--- config.mk ---
export PLATFORM = asap7
export DESIGN_NAME = led_share_arbiter
export DESIGN_NICKNAME = d
export VERILOG_FILES = /design/src/rtl/led_share_arbiter.sv
export SDC_FILE = /design/constraint.sdc
export NUM_CORES = 1
export LEC_CHECK = 0
export BUFFER_PORTS_ARGS = -buffer_cell BUFx2_ASAP7_75t_R
export CORE_ASPECT_RATIO = 1.25
export CORE_MARGIN = 0.5
export CORE_UTILIZATION = 47
export CORNER = TC
export DETAILED_ROUTE_END_ITERATION = 12
export PLACE_DENSITY = 0.66
export SYNTH_ARGS = -nofsm -noshare
export SYNTH_HDL_FRONTEND = slang
export SYNTH_SLANG_ARGS = --single-unit
--- constraint.sdc ---
# times in ps, capacitances in fF
create_clock -name clk -period 360 [get_ports clk]
set_input_delay 0 -clock clk [delete_from_list [all_inputs] [get_ports clk]]
set_output_delay 0 -clock clk [all_outputs]
set_load 1 [all_outputs]
--- src/rtl/led_share_arbiter.sv ---
// led_share_arbiter: round-robin sharing of one status LED (blink burst + gap per grant); define LED_SHARE_IDLE_HEARTBEAT_EN for an idle heartbeat.
// Latency: all outputs registered, grant one cycle after IDLE sampling; no backpressure, req is a level held by the requester.
module led_share_arbiter #(
    parameter int N_REQ     = 4,
    parameter int CLK_DIV   = 12000000,
    parameter int GAP_TICKS = 24000000
) (
    input  logic               clk,
    input  logic               reset,
    input  logic [N_REQ-1:0]   req,
    input  logic [4*N_REQ-1:0] cnt,
    output logic [N_REQ-1:0]   gnt,
    output logic [N_REQ-1:0]   done,
    output logic               busy,
    output logic               led
);
    localparam int          PW       = (N_REQ > 1) ? $clog2(N_REQ) : 1;
    localparam logic [31:0] DIV_LAST = 32'(CLK_DIV - 1);
    localparam logic [31:0] GAP_LAST = 32'(GAP_TICKS - 1);

    typedef enum logic [2:0] {S_IDLE, S_ON, S_OFF, S_GAP, S_DONE} state_t;

    state_t           state, state_nxt;
    logic [PW-1:0]    rr_ptr, rr_ptr_nxt;
    logic [PW-1:0]    gidx, gidx_nxt;
    logic [3:0]       bc, bc_nxt;
    logic [31:0]      tick;
    logic             found;
    logic [PW-1:0]    pick, cand;
    logic [3:0]       sel_cnt;
    logic [N_REQ-1:0] onehot;
    logic [N_REQ-1:0] gnt_nxt, done_nxt;
    logic             busy_nxt, led_nxt;
    logic             hb_nxt;

`ifdef LED_SHARE_IDLE_HEARTBEAT_EN
    logic [31:0] hb_cnt;
    logic        hb_lvl;

    assign hb_nxt = (hb_cnt == DIV_LAST) ? ~hb_lvl : hb_lvl;

    always_ff @(posedge clk) begin
        if (reset) begin
            hb_cnt <= '0;
            hb_lvl <= 1'b0;
        end else begin
            hb_cnt <= (hb_cnt == DIV_LAST) ? '0 : hb_cnt + 32'd1;
            hb_lvl <= hb_nxt;
        end
    end
`else
    assign hb_nxt = 1'b0;
`endif

    // First set request at or after rr_ptr, wrapping.
    always_comb begin
        found = 1'b0;
        pick  = '0;
        cand  = '0;
        for (int k = 0; k < N_REQ; k++) begin
            cand = PW'((int'(rr_ptr) + k) % N_REQ);
            if (!found && req[cand]) begin
                found = 1'b1;
                pick  = cand;
            end
        end
        sel_cnt = 4'd0;
        for (int i = 0; i < N_REQ; i++) begin
            if (pick == PW'(i)) sel_cnt = cnt[4*i +: 4];
        end
    end

    always_comb begin
        state_nxt  = state;
        rr_ptr_nxt = rr_ptr;
        gidx_nxt   = gidx;
        bc_nxt     = bc;
        case (state)
            S_IDLE: begin
                if (found) begin
                    gidx_nxt   = pick;
                    bc_nxt     = sel_cnt;
                    rr_ptr_nxt = PW'((int'(pick) + 1) % N_REQ);
                    state_nxt  = (sel_cnt != 4'd0) ? S_ON : S_GAP;
                end
            end
            S_ON: begin
                if (tick == DIV_LAST) state_nxt = S_OFF;
            end
            S_OFF: begin
                if (tick == DIV_LAST) begin
                    bc_nxt    = bc - 4'd1;
                    state_nxt = (bc != 4'd1) ? S_ON : S_GAP;
                end
            end
            S_GAP: begin
                if (tick == GAP_LAST) state_nxt = S_DONE;
            end
            S_DONE:  state_nxt = S_IDLE;
            default: state_nxt = S_IDLE;
        endcase

        // Outputs are precomputed from the next state so they can be registered.
        onehot = '0;
        for (int i = 0; i < N_REQ; i++) begin
            onehot[i] = (gidx_nxt == PW'(i));
        end
        gnt_nxt  = '0;
        done_nxt = '0;
        busy_nxt = 1'b0;
        led_nxt  = 1'b0;
        case (state_nxt)
            S_ON: begin
                gnt_nxt  = onehot;
                busy_nxt = 1'b1;
                led_nxt  = 1'b1;
            end
            S_OFF, S_GAP: begin
                gnt_nxt  = onehot;
                busy_nxt = 1'b1;
            end
            S_DONE: begin
                done_nxt = onehot;
                led_nxt  = hb_nxt;
            end
            default: led_nxt = hb_nxt;
        endcase
    end

    always_ff @(posedge clk) begin
        if (reset) begin
            state  <= S_IDLE;
            rr_ptr <= '0;
            gidx   <= '0;
            bc     <= '0;
            tick   <= '0;
            gnt    <= '0;
            done   <= '0;
            busy   <= 1'b0;
            led    <= 1'b0;
        end else begin
            state  <= state_nxt;
            rr_ptr <= rr_ptr_nxt;
            gidx   <= gidx_nxt;
            bc     <= bc_nxt;
            tick   <= (state_nxt != state || state == S_IDLE) ? '0 : tick + 32'd1;
            gnt    <= gnt_nxt;
            done   <= done_nxt;
            busy   <= busy_nxt;
            led    <= led_nxt;
        end
    end
endmodule

--- asap7_excerpts/config.mk ---
# Excerpt of asap7/config.mk
# A value set with ?= is a default, which the design's own settings replace.
export DONT_USE_CELLS          = *x1p*_ASAP7* *xp*_ASAP7*
export DONT_USE_CELLS          += SDF* ICG*
export IO_PLACER_H             ?= M4
export IO_PLACER_V             ?= M5
export PLACE_DENSITY ?= 0.60
export MIN_ROUTING_LAYER       ?= M2
export MIN_CLK_ROUTING_LAYER   ?= M4
export MAX_ROUTING_LAYER       ?= M7
--- asap7_excerpts/tech.lef ---
# Excerpt of asap7/lef/asap7_tech_1x_201209.lef
LAYER M1
  TYPE ROUTING ;
  DIRECTION VERTICAL ;
  PITCH 0.036 ;
  WIDTH 0.018 ;
END M1
LAYER M2
  TYPE ROUTING ;
  DIRECTION HORIZONTAL ;
  WIDTH 0.018 ;
  PITCH 0.045 0.036 ;
END M2
LAYER M3
  TYPE ROUTING ;
  DIRECTION VERTICAL ;
  PITCH 0.036 ;
  WIDTH 0.018 ;
END M3
LAYER M4
  TYPE ROUTING ;
  DIRECTION HORIZONTAL ;
  PITCH 0.048 ;
  WIDTH 0.024 ;
END M4
LAYER M5
  TYPE ROUTING ;
  DIRECTION VERTICAL ;
  PITCH 0.048 ;
  WIDTH 0.024 ;
END M5
LAYER M6
  TYPE ROUTING ;
  DIRECTION HORIZONTAL ;
  PITCH 0.064 ;
  WIDTH 0.032 ;
END M6
LAYER M7
  TYPE ROUTING ;
  DIRECTION VERTICAL ;
  PITCH 0.064 ;
  WIDTH 0.032 ;
  TYPE ROUTING ;
  DIRECTION VERTICAL ;
END M7
# Excerpt of asap7/lef/asap7sc7p5t_28_R_1x_220121a.lef
SITE asap7sc7p5t
  CLASS CORE ;
  SIZE 0.054 BY 0.270 ;
END asap7sc7p5t
--- asap7_excerpts/setRC.tcl ---
# Excerpt of asap7/setRC.tcl
# kohm/um and fF/um, for estimates until the routed wires are extracted.
set_layer_rc -layer M2 -resistance 4.62311E-02 -capacitance 1.84542E-01
set_layer_rc -layer M3 -resistance 3.63251E-02 -capacitance 1.53955E-01
set_layer_rc -layer M4 -resistance 2.03083E-02 -capacitance 1.89434E-01
set_layer_rc -layer M5 -resistance 1.93005E-02 -capacitance 1.71593E-01
set_layer_rc -layer M6 -resistance 1.18619E-02 -capacitance 1.76146E-01
set_layer_rc -layer M7 -resistance 1.25311E-02 -capacitance 1.47030E-01
set_wire_rc -signal -resistance 3.23151E-02 -capacitance 1.73323E-01
set_wire_rc -clock -resistance 5.13971E-02 -capacitance 1.44549E-01
--- asap7_excerpts/cells.lib ---
/* Parts of the Liberty data used for synthesis and timing (excerpt, values as in the source).
   Cells: for some kinds of gate, the type with the most instances after synthesis of the first run.
   It also covers part of the worst setup path after synthesis of the first run. Delay tables are
   given for some arcs of that path. Further tables are examples, with their first few index points
   only. All files have the units and conditions of the first. Other cells, attributes and tables
   are omitted. */
/* asap7/lib/NLDM/asap7sc7p5t_INVBUF_RVT_TT_nldm_220122.lib.gz */
library (asap7sc7p5t_INVBUF_RVT_TT_nldm_211120) {
  delay_model : table_lookup;
  capacitive_load_unit (1,ff);
  leakage_power_unit : "1pW";
  time_unit : "1ps";
  voltage_unit : "1V";
  nom_temperature : 25;
  nom_voltage : 0.7;
  operating_conditions (PVT_0P7V_25C) {
    process : 1;
    temperature : 25;
    voltage : 0.7;
  }
  cell (INVx1_ASAP7_75t_R) {
    area : 0.04374;
    leakage_power () {
      value : 51.1588;
    }
    pin (Y) {
      direction : output;
      function : "!A";
    }
    pin (A) {
      direction : input;
      capacitance : 0.619928;
      rise_capacitance : 0.619928;
      fall_capacitance : 0.619647;
    }
  }
}
/* asap7/lib/NLDM/asap7sc7p5t_SEQ_RVT_TT_nldm_220123.lib */
library (asap7sc7p5t_SEQ_RVT_TT_nldm_220123) {
  lu_table_template (delay_template_7x7) {
    variable_1 : input_net_transition;
    variable_2 : total_output_net_capacitance;
  }
  power_lut_template (passive_power_template_7x1) {
    variable_1 : input_transition_time;
  }
  cell (DFFHQNx1_ASAP7_75t_R) {
    area : 0.2916;
    leakage_power () {
      value : 229.737;
    }
    pin (QN) {
      direction : output;
      function : "IQN";
      timing () {
        related_pin : "CLK";
        timing_sense : non_unate;
        timing_type : rising_edge;
        cell_fall (delay_template_7x7) {
          index_1 ("5, 10, 20, 40, 80, 160, 320");
          index_2 ("0.72, 1.44, 2.88, 5.76, 11.52, 23.04, 46.08");
          values ( \
            "45.3965, 50.6291, 58.9449, 71.3712, 92.0028, 130.155, 205.035", \
            "47.1353, 52.3665, 60.6831, 73.1098, 93.7363, 131.906, 206.78", \
            "50.4067, 55.6394, 63.9543, 76.3841, 97.0178, 135.181, 210.049", \
            "56.0443, 61.2689, 69.5821, 82.014, 102.663, 140.816, 215.688", \
            "63.7522, 69.0054, 77.3232, 89.7627, 110.403, 148.556, 223.446", \
            "74.2208, 79.4393, 87.7537, 100.194, 120.85, 159.017, 233.905", \
            "88.24, 93.4425, 101.744, 114.199, 134.848, 173.039, 247.907" \
          );
        }
      }
    }
    pin (CLK) {
      direction : input;
      capacitance : 0.474736;
      rise_capacitance : 0.474467;
      fall_capacitance : 0.474736;
      internal_power () {
        when : "(!D * !QN)";
        fall_power (passive_power_template_7x1) {
          index_1 ("5, 10");
          values ( \
            "0.573837, 0.570405" \
          );
        }
      }
    }
    pin (D) {
      direction : input;
      capacitance : 0.558822;
      rise_capacitance : 0.558822;
      fall_capacitance : 0.555706;
    }
    ff (IQN,IQNN) {
      clocked_on : "CLK";
      next_state : "!D";
    }
  }
}
/* asap7/lib/NLDM/asap7sc7p5t_SIMPLE_RVT_TT_nldm_211120.lib.gz */
library (asap7sc7p5t_SIMPLE_RVT_TT_nldm_211120) {
  lu_table_template (delay_template_7x7_x1) {
    variable_1 : input_net_transition;
    variable_2 : total_output_net_capacitance;
  }
  power_lut_template (power_template_7x7_x1) {
    variable_1 : input_transition_time;
    variable_2 : total_output_net_capacitance;
  }
  cell (AND2x4_ASAP7_75t_R) {
    area : 0.1458;
    pin (Y) {
      direction : output;
      function : "(A * B)";
      timing () {
        related_pin : "B";
        timing_sense : positive_unate;
        timing_type : combinational;
        cell_rise (delay_template_7x7_x1) {
          index_1 ("5, 10, 20, 40, 80, 160, 320");
          index_2 ("2.88, 5.76, 11.52, 23.04, 46.08, 92.16, 184.32");
          values ( \
            "18.6756, 22.2682, 28.5449, 40.2857, 63.2685, 109.031, 200.424", \
            "20.1789, 23.7591, 30.0405, 41.7883, 64.7817, 110.548, 201.936", \
            "23.3771, 26.9482, 33.2286, 44.9868, 67.9941, 113.772, 205.17", \
            "28.2726, 31.9331, 38.3142, 50.109, 73.11, 118.879, 210.289", \
            "34.775, 38.4717, 44.768, 56.6828, 79.77, 125.643, 216.998", \
            "43.2358, 47.1337, 53.5716, 65.3114, 88.4222, 134.665, 225.958", \
            "53.4335, 57.8262, 64.5998, 76.3532, 99.2799, 145.099, 236.736" \
          );
        }
      }
    }
    pin (A) {
      direction : input;
      capacitance : 1.02282;
      rise_capacitance : 1.02282;
      fall_capacitance : 1.00014;
    }
    pin (B) {
      direction : input;
      capacitance : 0.986417;
      rise_capacitance : 0.98545;
      fall_capacitance : 0.986417;
    }
  }
  cell (AND3x1_ASAP7_75t_R) {
    area : 0.08748;
    leakage_power () {
      value : 100.76;
    }
    pin (Y) {
      direction : output;
      function : "(A * B * C)";
      internal_power () {
        related_pin : "C";
        rise_power (power_template_7x7_x1) {
          index_1 ("5, 10, 20");
          index_2 ("0.72, 1.44, 2.88");
          values ( \
            "0.0961498, 0.100344, 0.104852", \
            "0.092988, 0.09699, 0.101525", \
            "0.0883267, 0.0919577, 0.0942104" \
          );
        }
      }
    }
    pin (A) {
      direction : input;
      capacitance : 0.589755;
      rise_capacitance : 0.589102;
      fall_capacitance : 0.589755;
    }
    pin (B) {
      direction : input;
      capacitance : 0.553015;
      rise_capacitance : 0.553015;
      fall_capacitance : 0.541101;
    }
    pin (C) {
      direction : input;
      capacitance : 0.55229;
      rise_capacitance : 0.55229;
      fall_capacitance : 0.539277;
    }
  }
  cell (NAND2x1_ASAP7_75t_R) {
    area : 0.08748;
    leakage_power () {
      value : 91.2355;
    }
    pin (Y) {
      direction : output;
      function : "(!A) + (!B)";
    }
    pin (A) {
      direction : input;
      capacitance : 0.990183;
      rise_capacitance : 0.990183;
      fall_capacitance : 0.953971;
    }
    pin (B) {
      direction : input;
      capacitance : 0.990331;
      rise_capacitance : 0.988843;
      fall_capacitance : 0.990331;
    }
  }
  cell (OR3x1_ASAP7_75t_R) {
    area : 0.08748;
    leakage_power () {
      value : 98.7865;
    }
    pin (Y) {
      direction : output;
      function : "(A) + (B) + (C)";
    }
    pin (A) {
      direction : input;
      capacitance : 0.591509;
      rise_capacitance : 0.591509;
      fall_capacitance : 0.589412;
    }
    pin (B) {
      direction : input;
      capacitance : 0.553062;
      rise_capacitance : 0.541743;
      fall_capacitance : 0.553062;
    }
    pin (C) {
      direction : input;
      capacitance : 0.553348;
      rise_capacitance : 0.540973;
      fall_capacitance : 0.553348;
    }
  }
  cell (OR4x1_ASAP7_75t_R) {
    area : 0.10206;
    pin (Y) {
      direction : output;
      function : "(A) + (B) + (C) + (D)";
      timing () {
        related_pin : "D";
        timing_sense : positive_unate;
        timing_type : combinational;
        cell_fall (delay_template_7x7_x1) {
          index_1 ("5, 10, 20, 40, 80, 160, 320");
          index_2 ("0.72, 1.44, 2.88, 5.76, 11.52, 23.04, 46.08");
          values ( \
            "36.674, 40.7448, 47.3437, 58.3922, 78.1093, 115.792, 190.54", \
            "37.6846, 41.7428, 48.3407, 59.393, 79.099, 116.809, 191.546", \
            "39.549, 43.6281, 50.2253, 61.2706, 80.98, 118.685, 193.412", \
            "42.9612, 47.0284, 53.5922, 64.6341, 84.3385, 122.039, 196.768", \
            "47.8582, 52.0525, 58.8766, 70.0989, 89.9795, 127.712, 202.461", \
            "54.7942, 59.236, 66.3184, 77.8726, 98.0583, 136.125, 210.858", \
            "65.7483, 70.5089, 78.165, 90.1969, 110.737, 148.931, 224.166" \
          );
        }
      }
    }
    pin (A) {
      direction : input;
      capacitance : 0.596175;
      rise_capacitance : 0.596175;
      fall_capacitance : 0.592498;
    }
    pin (B) {
      direction : input;
      capacitance : 0.551855;
      rise_capacitance : 0.541074;
      fall_capacitance : 0.551855;
    }
    pin (C) {
      direction : input;
      capacitance : 0.547777;
      rise_capacitance : 0.537029;
      fall_capacitance : 0.547777;
    }
    pin (D) {
      direction : input;
      capacitance : 0.567232;
      rise_capacitance : 0.554792;
      fall_capacitance : 0.567232;
    }
  }
}
# Cells and area after synthesis of the first run, for the excerpt's cell types
# synth_cells_by_type
lib_cell,count,total_area_um2
DFFHQNx1,53,15.455
INVx1,35,1.531
AND3x1,30,2.624
OR3x1,22,1.925
NAND2x1,20,1.750
OR4x1,6,0.612
AND2x4,1,0.146
other types (25),144,16.169
all cells,311,40.212

# Slew, load and delay along the worst setup path after synthesis of the first run
# Ideal clock, no wire load.
# synth_path_start
path_kind,flip-flop to flip-flop
launch_clk_at_ps,0.0
# synth_arcs
lib_cell,arc,edges,input_transition_ps,load_fF,cell_delay_ps,out_arrival_ps
DFFHQNx1,CLK -> QN,rise -> fall,0.0,3.59,60.3,60.3
OR5x1,A -> Y,fall -> fall,39.5,0.63,44.4,104.7
BUFx3,A -> Y,fall -> fall,15.6,5.04,25.4,130.1
OR3x2,B -> Y,fall -> fall,16.0,4.69,45.1,175.2
OR3x2,A -> Y,fall -> fall,26.0,3.99,44.9,220.1
OR5x1,D -> Y,fall -> fall,23.3,3.04,60.9,281.0
OR4x1,D -> Y,fall -> fall,32.7,0.96,43.1,324.1
XOR2x2,B -> Y,fall -> rise,16.1,0.99,35.2,359.2
AND2x4,B -> Y,rise -> rise,10.9,0.56,17.6,376.8
# synth_path_end
t_arrival_ps,376.8
t_required_ps,345.2
path_slack_ps,-31.6

==> results.md, run 1 <==
* Worst-path clk slew at 56 ps
* Main synth FF type: DFFHQNx1
* Setup crit start: tick[0]
* HPWL after detailed placement at 524 µm
* Die span in y at 11.3 µm
* M4 Routed Length at 34 µm
* Mapped Area at 40.2 µm²
* Htree depth at 2
* Vias in the first global route at 2,763
* Final max-slew violation count at 0
* Worst hold path class: in2reg
* Worst Setup Start Kind: register
* Wire length on M3 at 386 µm
* Status: complete, no violations
* Synthesis-to-finish area growth at 19.4%
* Syn Inst Count at 311
* Io pins at 32
* Max_cap viols at 0
* Period minus WS final at 353 ps
* Routed WL per cell at 1.51 µm
* Clock sinks at 53
* Ys Warns at 1
* Drt initial violations at 52
* Asr flop ratio synth at 0%
* Syn nets at 333
* CP Capture Type: register
* Largest net degree at the start of global routing at 20
* Max clock buf depth at 2
* Top sig layer: M5
* Crit path kind: reg2reg
* DRC Markers at 0
* Crit path DAT at 403 ps
* Initial Utilization at 47.7%
* Fin nets at 395
* Overall Global Routing Usage at 8.32%
* RSZ-0062 raised after global routing: yes
* Hold Fails Final Rpt at 0
* Worst path top cell family by delay: simple AND/OR/NAND/NOR gates
* Actual slew at the worst max-slew pin at 94.0 ps
* Vias at 2,857
* Setup crit end: tick[31]
* Worst skew pair latency at 63 ps
* IO buf count at 31
* TNS Setup at 0 ps
* Final setup viols at 0
* Worst Path Required at 410 ps
* DR vias/cell at 6.35
* Die Area at 105 µm²
* VDD IR max at 2.18 mV
* P_leak at 42.6 nW
* Final wirelength at 678 µm
* Die width at 9.27 µm
* Critical Path Stages at 7
* PnR Total Power at 0.424 mW
* Library cells used by synthesis at 32
* Tcrit/Tclk final at 98.0%
* Worst-path cell chain: OR5x1 -> OR3x2 -> OR3x2 -> OR5x1 -> OR4x1 -> XOR2x2 -> AND2x4
* Inserted Diodes at 0
* CTS tree: built
* CTS Buf Count at 5
* Worst R2R End: tick[31]
* DP Cell Count at 430
* Worst rel slew slack at 70.6%
* Global route total overflow at 0
* Root Driver: BUFx2
* Routability cong. at 0.535
* R2r startpoint: tick[0]
* Syn avg cell area at 0.129 µm²
* Seq/Total Area, Yosys at 38.4%
* Share of cells above drive strength 1 at 37.4%
* Worst clock skew at 7.77 ps
* M2 wire length at 244 µm
* CP Max Fanout at 3
* CP peak stage delay at 63 ps
* CP max stage cell: DFFHQNx1
* First-pass GRT wire length at 1140 µm
* PwrDens at 8840 nW/µm²
* Initial DRT Pass Iterations at 4
* R2r setup slk at 7 ps
* # rows at 38
* FF-to-FF path depth at 7
* CP bufs+invs at 0
* Peak Freq at 2.84 GHz
* Antenna-violating nets left at 0
* Core area at 84.2 µm²
* Fin cells at 450
* Synthesized flop and latch total at 53
-- per-stage QoR --
step | hold WS (ps) | util, % | area (µm²) | setup slack, ps
global placement | 32.4 | 54.5 | 45.9 | 14.1
floorplan | 26.2 | - | 40.2 | -31.6
CTS | 1.21 | 56.6 | 47.7 | 2.70
global route | 2.75 | 57.0 | 48.0 | -3.21
finish | 2.63 | 57.0 | 48.0 | 7.37
detailed placement | 34.4 | 54.5 | 45.9 | 11.0
-- state kept, by name, summed over array words and instances, names as in the netlist --
register,count
tick,32
bc,4
busy,1
gidx,2
state,3
led,1
done,4
rr_ptr,2
gnt,4
-- cell families after synthesis --
| kind of cell | after synthesis | share of synthesized area, % |
|---|---|---|
| buf+inv | 45 | 5.66 |
| xor+xnor | 14 | 5.58 |
| compound gates | 56 | 17.4 |
| flops | 53 | 38.4 |
| simple gates | 143 | 33.0 |
-- synth_stat cells, types with 7 or more instances --
library cell / number / area [µm²]
DFFHQNx1: 53 / 15.5
INVx1: 35 / 1.53
AND3x1: 30 / 2.62
OR3x1: 22 / 1.92
NAND2x1: 20 / 1.75
AND2x2: 18 / 1.57
NOR2x1: 14 / 1.22
AO21x1: 11 / 0.962
OAI21x1: 11 / 1.28
AND4x1: 10 / 1.02
OA211x2: 10 / 1.17
OR2x2: 10 / 0.875
BUFx2: 9 / 0.656
XOR2x2: 9 / 1.44
OA21x2: 7 / 0.714
-- worst min-delay path by stage --
stage          startpoint       end  slack, ps  cells after the start
3_5_place_dp        reset     bc[1]         34                      2
2_1_floorplan       reset     bc[1]         26                      2
6_report            reset  state[1]          3                      5
4_1_cts             reset  state[1]          1                      5
5_1_grt             reset  state[1]          3                      5
3_3_place_gp        reset     bc[1]         32                      2
-- cells in the final DEF (no fill, tap or decap), types with 11 or more instances in the layout --
| master | count |
|---|---|
| AND2x2 | 18 |
| OAI21x1 | 11 |
| NAND2x1 | 20 |
| AND3x1 | 30 |
| NOR2x1 | 14 |
| BUFx3 | 25 |
| INVx1 | 35 |
| DFFHQNx1 | 53 |
| OR3x1 | 22 |
| BUFx2 | 44 |
-- worst register-to-register path, stage by stage (launching register included) --
cell and delay [ps]:
DFFHQNx1 63, OR5x1 52, OR3x2 40, OR3x2 37, OR5x1 56, OR4x1 39, XOR2x2 36, AND2x4 18
-- power breakdown --
part           internal (mW)  switching, mW  leakage [nW]
clock                 0.0214         0.0644         0.787
sequential             0.192         0.0112          11.7
combinational         0.0666         0.0681          30.1
total                  0.281          0.144          42.6
-- area by class of cell --
cell class | count | area (µm²)
fill | 468 | 36.2
tap | 76 | 2.22
sequential | 53 | 15.5
clock inverter | 3 | 0.773
multi-input combinational | 213 | 22.5
timing repair buffer | 65 | 5.15
clock buffer | 5 | 0.365
inverter | 35 | 1.53
-- metal layers --
| metal | track usage [%] | up-vias |
|---|---|---|
| M4 | 2.25 | 22 |
| M3 | 19.7 | 99 |
| M2 | 15.9 | 1529 |
| M7 | 0 | - |
| M6 | 0 | 0 |
| M5 | 2.10 | 0 |
| M1 | - | 1207 |
-- what timing repair did --
action	in CTS	in global routing
setup buffers	1	3
cloned	0	0
hold endpoints to repair	14	0
hold buffers	8	0
endpoints found under the setup margin	1	15
pin swaps	0	3
resized for setup	0	3
Power figures use the tool's default switching activity.
==> run 2, diff against run 1 <==
CORE_MARGIN = default   (was 0.5)
RECOVER_POWER = 25   (was default)
==> run 2 against run 1 <==
Final cell count is 0.22% lower. Routed wire length is 0.74% higher. Sequential power hardly changed. Clock skew hardly changed. Power is 1.0% lower. Fmax is 0.98% lower. Combinational power hardly changed. Clock power is 2% lower. Highest routed layer unchanged.
==> results.md, run 2 (same netlist as run 1, synthesis figures left out) <==
* FF-to-FF path depth at 7 (unchanged)
* R2r setup slk at 4 ps (-3 ps)
* Worst Path Required at 409 ps (about the same)
* Peak Freq at 2.81 GHz (-0.98%)
* Antenna-violating nets left at 0 (unchanged)
* Clock sinks at 53 (unchanged)
* Worst Hold Path Cells at 5 (unchanged)
* Commonest non-fill, non-tap cell in the layout: DFFHQNx1
* Actual slew at the worst max-slew pin at 94.2 ps (+0.176 ps)
* CP Capture Type: register
* PnR Total Power at 0.420 mW (-1.0%)
* Global route total overflow at 0 (unchanged)
* Drt initial violations at 22 (-58%)
* Max clock buf depth at 2 (unchanged)
* Post-DP Area at 45.9 µm² (+0.13%)
* DRC Markers at 0 (unchanged)
* Inserted Diodes at 0 (unchanged)
* Die Area at 127 µm² (+21%)
* Worst Setup Start Kind: register
* Root Driver: BUFx2
* Tcrit/Tclk final at 98.9% (+0.97 points)
* Final wirelength at 683 µm (+0.74%)
* Worst R2R End: tick[31]
* CTS Buf Count at 5 (unchanged)
* Period minus WS final at 356 ps (+3.49 ps)
* Worst clock skew at 7.77 ps (-0.00156 ps)
* Final max-slew violation count at 0 (unchanged)
* Initial DRT Pass Iterations at 2 (-2)
* Vias at 2,844 (-0.46%)
* Most flops, register: tick
* Final design utilization at 56.8% (-0.24 points)
* CTS tree: built
* Status: complete, no violations
* Vias in the first global route at 2,797 (+1.2%)
* Io pins at 32 (unchanged)
* Routed WL per cell at 1.52 µm (+0.96%)
* Hold Crit Start: cnt[10]
* Final setup viols at 0 (unchanged)
* P_leak at 43.0 nW (+1.1%)
* Worst-path clk slew at 53 ps (-3 ps)
* HPWL after detailed placement at 539 µm (+2.8%)
* Die width at 10.3 µm (+11%)
* Worst rel slew slack at 70.6% (about the same)
* Die span in y at 12.3 µm (+8.8%)
* Most frequent cells in the layout: 53 x DFFHQNx1, 42 x BUFx2, 35 x INVx1, 30 x AND3x1, 26 x BUFx3
* PwrDens at 8780 nW/µm² (-0.62%)
* VDD IR max at 2.66 mV (+22%)
* # rows at 38 (unchanged)
* Initial Utilization at 47.7% (unchanged)
* Largest net degree at the start of global routing at 20 (unchanged)
* Finished Cell Area at 47.8 µm² (-0.43%)
* Synthesis-to-finish area growth at 18.9%
* IO buf count at 31 (unchanged)
* DR vias/cell at 6.33 (-0.23%)
* Worst hold path class: in2reg
* Htree depth at 2 (unchanged)
* RSZ-0062 raised after global routing: yes
* First-pass GRT wire length at 1160 µm (+1.8%)
* Max_cap viols at 0 (unchanged)
* Worst skew pair latency at 62 ps (about the same)
* Routability cong. at 0.547 (+2.2%)
* Hold Fails Final Rpt at 0 (unchanged)
* Crit path DAT at 405 ps (+2 ps)
* Crit path kind: reg2reg
* Max reg flops at 32 (unchanged)
* R2r startpoint: tick[4]
* Share of cells above drive strength 1 at 37.0% (-0.44 points)
* Hold Path Sink: bc[2]
* CP Max Fanout at 3 (unchanged)
* Core area at 84.2 µm² (unchanged)
* Overall Global Routing Usage at 6.75% (-1.6 points)
* Hold Slack at 3.50 ps (+0.872 ps)
* Fin nets at 394 (-0.25%)
-- run 2: final cells by class --
class | count | area [µm²]
Fill cell | 487 | 36.4
Multi-Input combinational cell | 213 | 22.6
Sequential cell | 53 | 15.5
Timing Repair Buffer | 64 | 5.12
Tap cell | 76 | 2.22
Inverter | 35 | 1.53
Clock inverter | 3 | 0.525
Clock buffer | 5 | 0.365
-- run 2: metal layers --
metal,wire length (µm),vias to the layer above,GRT usage (%)
M4,33,23,1.34
M6,0,0,0
M5,15,0,1.76
M1,-,1205,-
M2,255,1512,13.4
M7,0,-,0
M3,379,104,15.9
-- run 2: how the worst max path moves through the flow --
stage,from,end,slack [ps],cells past startpoint
finish,tick[4],tick[31],4,7
global route,tick[4],tick[31],-6,7
CTS,tick[4],tick[31],2,7
detailed placement,tick[4],tick[31],11,7
global placement,tick[4],tick[31],15,7
floorplan,tick[0],tick[31],-32,8
-- run 2: worst max-delay path: stages, from the launching register on --
cell and delay, ps:
DFFHQNx1 63, OR5x1 53, OR3x2 43, OR3x2 37, OR5x1 55, OR4x1 39, XOR2x2 36, AND2x4 18
-- run 2: repair_timing --
action                                 CTS  global route
pin swaps                                0             7
setup endpoints to repair                1             5
gates resized for setup                  0             2
hold buffers                             6             0
endpoints found under the hold margin   14             0
setup buffers                            1             4
-- run 2: through the flow --
step / setup slack (ps) / std cells / TNS (ps)
after floorplan: -31.6 / 311 / -60.3
after global placement: 14.8 / 430 / 0
final: 3.88 / 449 / 0
after detailed placement: 11.4 / 430 / 0
after CTS: 1.61 / 445 / 0
after global routing: -5.63 / 449 / -6.19
-- run 2: power breakdown --
part	internal (mW)	total (mW)	switching, mW
clock network	0.0213	0.0838	0.0625
registers	0.192	0.204	0.0112
logic	0.0649	0.132	0.0674
total	0.279	0.420	0.141
